`config.mk`:
```
export PLATFORM = ihp-sg13g2
export DESIGN_NAME = free_list
export DESIGN_NICKNAME = d
export VERILOG_FILES = /design/src/rtl/free_list.sv
export SDC_FILE = /design/constraint.sdc
export NUM_CORES = 2
export LEC_CHECK = 0
export BUFFER_PORTS_ARGS = -buffer_cell sg13g2_buf_1
export CORE_AREA = 20 20 394 490
export CTS_BUF_LIST = sg13g2_buf_8
export CTS_CLUSTER_DIAMETER = 200
export DETAILED_ROUTE_END_ITERATION = 12
export DIE_AREA = 0 0 414 510
export PLACE_DENSITY = 0.81
export SLEW_MARGIN = 30
export SYNTH_ARGS = -nofsm -noshare
export SYNTH_HDL_FRONTEND = slang
export SYNTH_SLANG_ARGS = --single-unit
```
`constraint.sdc`:
```
create_clock -name clk -period 3.5 [get_ports clk]
set_clock_uncertainty 0.1 [all_clocks]
set_input_delay 0.7 -clock clk [delete_from_list [all_inputs] [get_ports clk]]
set_output_delay 0.7 -clock clk [all_outputs]
set_load 0.05 [all_outputs]
```
`src/rtl/free_list.sv`:
```
// Physical-register free list for the rename stage: a circular buffer of free PRF
// numbers with an allocation head, a retire head (committed point) and a tail.
module free_list #(
    parameter int PHYS_REGS      = 128,
    parameter int ARCH_REGS      = 64,
    parameter int DISPATCH_WIDTH = 2,
    parameter int COMMIT_WIDTH   = 2,
    localparam int PW            = $clog2(PHYS_REGS)
) (
    input  logic                                clk,
    input  logic                                reset,
    input  logic [DISPATCH_WIDTH-1:0]           alloc_req_i,
    output logic [DISPATCH_WIDTH-1:0]           alloc_gnt_o,
    output logic [DISPATCH_WIDTH-1:0][PW-1:0]   alloc_prf_o,
    output logic [PW:0]                         free_count_o,
    input  logic [COMMIT_WIDTH-1:0]             commit_valid_i,
    input  logic [COMMIT_WIDTH-1:0]             commit_rd_wen_i,
    input  logic [COMMIT_WIDTH-1:0][PW-1:0]     commit_old_prf_i,
    input  logic                                flush_i
);

    localparam logic [PW:0] FREE_INIT = (PW+1)'(PHYS_REGS - ARCH_REGS);

    logic [PW-1:0] entry_q [PHYS_REGS];
    logic [PW-1:0] entry_d [PHYS_REGS];
    logic [PW:0]   head_q, head_d;
    logic [PW:0]   rhead_q, rhead_d;
    logic [PW:0]   tail_q, tail_d;
    logic [PW:0]   free_count_q, free_count_d;

    logic [PW:0]   req_cnt;
    logic [PW:0]   gnt_cnt;
    logic [PW:0]   rel_cnt;
    logic [PW:0]   rd_ptr;
    logic [PW:0]   wr_ptr;
    logic [PW:0]   inflight_d;

    assign free_count_o = free_count_q;

    // Request/grant: a lane's grant is a same-cycle, no-backpressure acknowledgment;
    // dispatch consumes alloc_prf_o[i] in the cycle alloc_gnt_o[i] is high, and grants
    // always form an in-order prefix of the requesting lanes.
    always_comb begin
        alloc_gnt_o = '0;
        alloc_prf_o = '0;
        req_cnt     = '0;
        gnt_cnt     = '0;
        rd_ptr      = '0;
        for (int i = 0; i < DISPATCH_WIDTH; i++) begin
            if (alloc_req_i[i]) begin
                req_cnt = req_cnt + 1'b1;
                if (!flush_i && reset && (req_cnt <= free_count_q)) begin
                    rd_ptr         = head_q + gnt_cnt;
                    alloc_gnt_o[i] = 1'b1;
                    alloc_prf_o[i] = entry_q[rd_ptr[PW-1:0]];
                    gnt_cnt        = gnt_cnt + 1'b1;
                end
            end
        end
    end

    // Releases pack into consecutive tail slots in lane order; lanes without rd_wen skip.
    always_comb begin
        entry_d = entry_q;
        rel_cnt = '0;
        wr_ptr  = '0;
        for (int c = 0; c < COMMIT_WIDTH; c++) begin
            if (commit_valid_i[c] && commit_rd_wen_i[c]) begin
                wr_ptr                  = tail_q + rel_cnt;
                entry_d[wr_ptr[PW-1:0]] = commit_old_prf_i[c];
                rel_cnt                 = rel_cnt + 1'b1;
            end
        end
        tail_d       = tail_q + rel_cnt;
        rhead_d      = rhead_q + rel_cnt;
        // A flush rewinds allocation to the committed point, including this cycle's commits.
        head_d       = flush_i ? rhead_d : (head_q + gnt_cnt);
        free_count_d = tail_d - head_d;
        inflight_d   = head_d - rhead_d;
    end

    always_ff @(posedge clk or negedge reset) begin
        if (!reset) begin
            for (int i = 0; i < PHYS_REGS; i++) begin
                entry_q[i] <= (i < PHYS_REGS - ARCH_REGS) ? PW'(ARCH_REGS + i) : '0;
            end
            head_q       <= '0;
            rhead_q      <= '0;
            tail_q       <= FREE_INIT;
            free_count_q <= FREE_INIT;
        end else begin
            entry_q      <= entry_d;
            head_q       <= head_d;
            rhead_q      <= rhead_d;
            tail_q       <= tail_d;
            free_count_q <= free_count_d;
        end
    end

    a_free_count_bound: assert property (@(posedge clk) disable iff (!reset)
        free_count_d <= FREE_INIT);
    a_rhead_not_past_head: assert property (@(posedge clk) disable iff (!reset)
        inflight_d <= FREE_INIT);

endmodule

```
* Yosys cells after proc, flatten, opt, wreduce, memory -nomap -nowiden
Index checks and enable logic that the tools add are counted.
Storage, ports and cells: memory bits (writable) 0, latch bits 0, bits in registers 928, bits in read-only memories 0, word-level logic and storage cells 191, memories 0, output and inout port bits 24
Cells by class: $mul 0, equality and inequality tests 0, order comparisons 8, bitwise operators 4, reductions and logical operators 8, shifts and indexed selects 0, divide/modulo/power cells 0, $add $sub $neg 9, muxes and demuxes 30
Operators by type and width (count):
- bitwise mux 896 bit | 2
- two-way mux 896 bit | 2
- binary-select mux 7 bit (select 7 bit) | 2
- demux 7 bit (select 7 bit) | 2
- two-way mux 7 bit | 10
- greater-or-equal comparator 8 bit (second input constant) | 4
- two-way mux 8 bit | 4
- NOT 7 -> 8 bit | 4
- adder 8 x 1 -> 8 bit (second input constant) | 3
- adder 8 bit | 3
- less-than comparator 8 x 1 -> 1 bit (second input constant) | 2
- adder 7 bit | 2
- <= comparator 1 x 8 -> 1 bit (first input constant) | 1
- <= comparator 8 bit | 1
- two-way mux 1 bit | 8
- subtractor 8 bit | 1
- logical AND 1 bit | 7
- zero test 1 bit | 1

* Logic depth before layout (Yosys ltp)
depth after elaboration 12, depth in mapped cells 19, gate-level depth less buffers 12

* Worst setup path before layout
Ideal clock, no wire load.
path kind input-to-output, start point input port flush_i, end point output port alloc_prf_o[10] (netlist name), stages 15, required time 2.700 ns, path slack 0.014 ns, arrival 2.686 ns, cell sequence buf_4 > nand3b_1 > buf_4 > nor3_1 > buf_2 > xnor2_1 > buf_4 > buf_4 > buf_4 > buf_2 > mux2_1 > o21ai_1 > nor3_1 > or4_1 > o21ai_1
RTL lines:
- start: declaration | line 19 | input logic flush_i
- end: declaration | line 14 | output logic [DISPATCH_WIDTH-1:0][PW-1:0] alloc_prf_o,

==> impl_metrics.json <==
{
  "outcome": "finished, violations left",
  "violations": "max-fanout violations, negative setup slack",
  "grt_pass1_vias": 57500,
  "fin_ws_ps": -512,
  "dr_wl_metal4_mm": 72.2,
  "row_count": 123,
  "ant_nets": 0,
  "wl_metal2_mm": 136,
  "grt.total_usage_pct": 20.6,
  "leakage_nw": 4060,
  "tapCellCount": 0,
  "place.gp.congestion": 0.672,
  "power.total_mw": 43.0,
  "antenna_found_initial": 0,
  "die_h_um": 510,
  "syn_area_per_cell_um2": 15.7,
  "start_util_pct": 63.8,
  "io_pins": 47,
  "grt_max_degree": 17,
  "finalHoldViolCount": 0,
  "seqPwrFrac_pct": 42.4,
  "synth_cells": 7076,
  "fin_nets": 7716,
  "p_switching_mw": 13.3,
  "relSlewSlack_pct": 64.7,
  "first_iter_violations": 8784,
  "synthFlopType": "dfrbpq_1",
  "routed_via_density": 8.26,
  "sw_frac_of_total_pct": 31.0,
  "worstPathArrival_ps": 3210,
  "path_clk_slew_ps": 30,
  "worstMarginPinSlew_ps": 885,
  "maxSlewViolCount": 0,
  "cp.required_ps": 2700,
  "cts_buffers": 165,
  "insertion_delay_ps": 480,
  "synth_nets": 7099,
  "ys_ff_latch": 928,
  "ir_drop_mv": 17.4,
  "htreeDepth": 5,
  "fp.dieArea_um2": 211000,
  "max_cap_violations": 0,
  "coreArea_um2": 174000,
  "synth_area_leaders": "dfrbpq_1, mux4_1, nand2_1",
  "worstPathMaxFanout": 8,
  "fp.dieW_um": 414,
  "synth.distinct_cells": 37,
  "routedWlPerCell_um": 45.4,
  "ys_warn_count": 1,
  "diodes": 0,
  "max_clock_freq_mhz": 249,
  "drv_fanout": 1,
  "vias": 63600,
  "min_path_type": "register to register",
  "hold_buffers": 0,
  "startpoint_type": "input pin",
  "grt_pass1_wl_mm": 489,
  "synth_top_area_share_pct": 41.0,
  "rsz0062_at_grt": "yes",
  "wl_metal3_mm": 137,
  "dp_slack_ps": -782,
  "p_per_area_nw_per_um2": 354,
  "synthToLayoutAreaGrowth_pct": 9.50,
  "setup_viol": 7,
  "min_period_ps": 4010,
  "cts_tree": "done",
  "stdcell_count": 7703,
  "drive_above_1_share_pct": 8.75,
  "pwr-share-comb_pct": 42.0,
  "final_util_pct": 69.9,
  "drt_wl_total_mm": 350,
  "netlist_area_um2": 111000,
  "crit_path_end_kind": "output pin",
  "port_buffers": 46,
  "grt_overflow": 0,
  "crit_type": "input pin to output pin",
  "dp_hpwl_mm": 277,
  "clkSinkCount": 928,
  "place_inst": 7474,
  "clock-root-buffer": "buf_8",
  "clkPwrFrac_pct": 15.6,
  "yosys.area.top_type": "dfrbpq_1",
  "drtPass1Iterations": 8,
  "hold-worst-slack_ps": 189,
  "drc": 0,
  "ys_seq_area_share_pct": 41.0,
  "cts.path.max_buffers": 4,
  "p_int_mw": 29.6,
  "finalCritPeriodShare_pct": 115
}
==> synthesized netlist by cell type (50+ instances only) <==
master and instances:
o21ai_1 509, nand2b_1 313, a221oi_1 65, nand3_1 153, a21o_1 238, dfrbpq_1 928, mux2_1 123, a21oi_1 161
nand2_1 1586, inv_1 136, a22oi_1 641, nor2b_1 56, nor2_1 524, and2_1 50, buf_1 750, mux4_1 371
or2_1 76, buf_2 137
==> routing by layer <==
metal / vias up / track usage (%) / part of all wire, %
Metal4: 521 / 8.66 / 21
Metal1: 27000 / - / -
Metal5: - / 0.332 / 1.3
Metal3: 6706 / 29.1 / 39
Metal2: 29400 / 47.0 / 39
==> power groups by stage <==
stage / Sequential (mW) / Clock [mW] / Combinational, mW
after global placement: 18.2 / 0 / 16.0
final: 18.2 / 6.70 / 18.0
after global routing: 18.3 / 6.96 / 18.5
after floorplan: 17.6 / 0 / 11.0
after CTS: 18.2 / 6.56 / 17.0
after detailed placement: 18.3 / 0 / 16.3
==> stage by stage <==
step	setup TNS, ps	cell area, um^2
after global routing	-3470	121000
after global placement	-4160	115000
after CTS	-2970	121000
after floorplan	0	111000
after detailed placement	-5600	115000
final	-2910	121000
==> worst max-delay path, cell delays in order <==
cell and delay [ps]:
buf_8 60, nand3b_1 200, buf_2 140, buf_4 100, nor4_2 140, buf_2 150, xor2_1 200, buf_1 140
buf_2 170, buf_2 160, o21ai_1 90, buf_2 120, a221oi_1 400, buf_4 220, a21o_2 110, buf_8 100
==> placed cells by master (no fill, tap or decap), types with 76 or more instances in the layout <==
cell	instances
inv_1	134
buf_1	968
buf_4	78
nand3_1	153
buf_2	213
mux2_1	122
a21oi_1	154
dfrbpq_1	922
nor2_1	514
nand2b_1	313
o21ai_1	509
buf_8	292
mux4_1	371
or2_1	76
a22oi_1	641
a21o_1	237
nand2_1	1575
==> layout make-up <==
| type | count | area (um^2) |
|---|---|---|
| clock buffer | 177 | 4170 |
| fill | 7776 | 52300 |
| inverter | 137 | 755 |
| multi-input combinational | 5069 | 57300 |
| sequential | 928 | 45500 |
| timing repair buffer | 1392 | 13600 |
==> worst paths after layout <==
check / from / slack (ps) / cells past startpoint / end
setup / recovery: flush_i / -510 / 16 / alloc_prf_o[11]
hold / removal: entry_q[861] / 190 / 2 / entry_q[861]
setup reg to reg: free_count_o[0] / 610 / 16 / free_count_o[6]
hold reg to reg: entry_q[861] / 190 / 2 / entry_q[861]
max in group asynchronous: reset / 380 / 12 / entry_q[366]
min in group asynchronous: reset / 500 / 2 / entry_q[123]
==> state kept, by name, indices dropped and copies added, names as in the netlist <==
register	cells
entry_q	896
free_count_o	8
head_q	8
tail_q	8
rhead_q	8
==> logic make-up after synthesis <==
family | after synthesis | synth area share, %
xor+xnor | 55 | 0.721
mux | 494 | 14.8
buf+inv | 1079 | 7.51
compound gates | 1617 | 15.4
simple gates | 2903 | 20.6
flops | 928 | 41.0
==> timing repair <==
action / CTS / global route
pin swaps: 72 / 59
setup endpoints to repair: 14 / 14
resized for setup: 195 / 105
setup buffers: 58 / 12
Power figures use the tool's default switching activity.
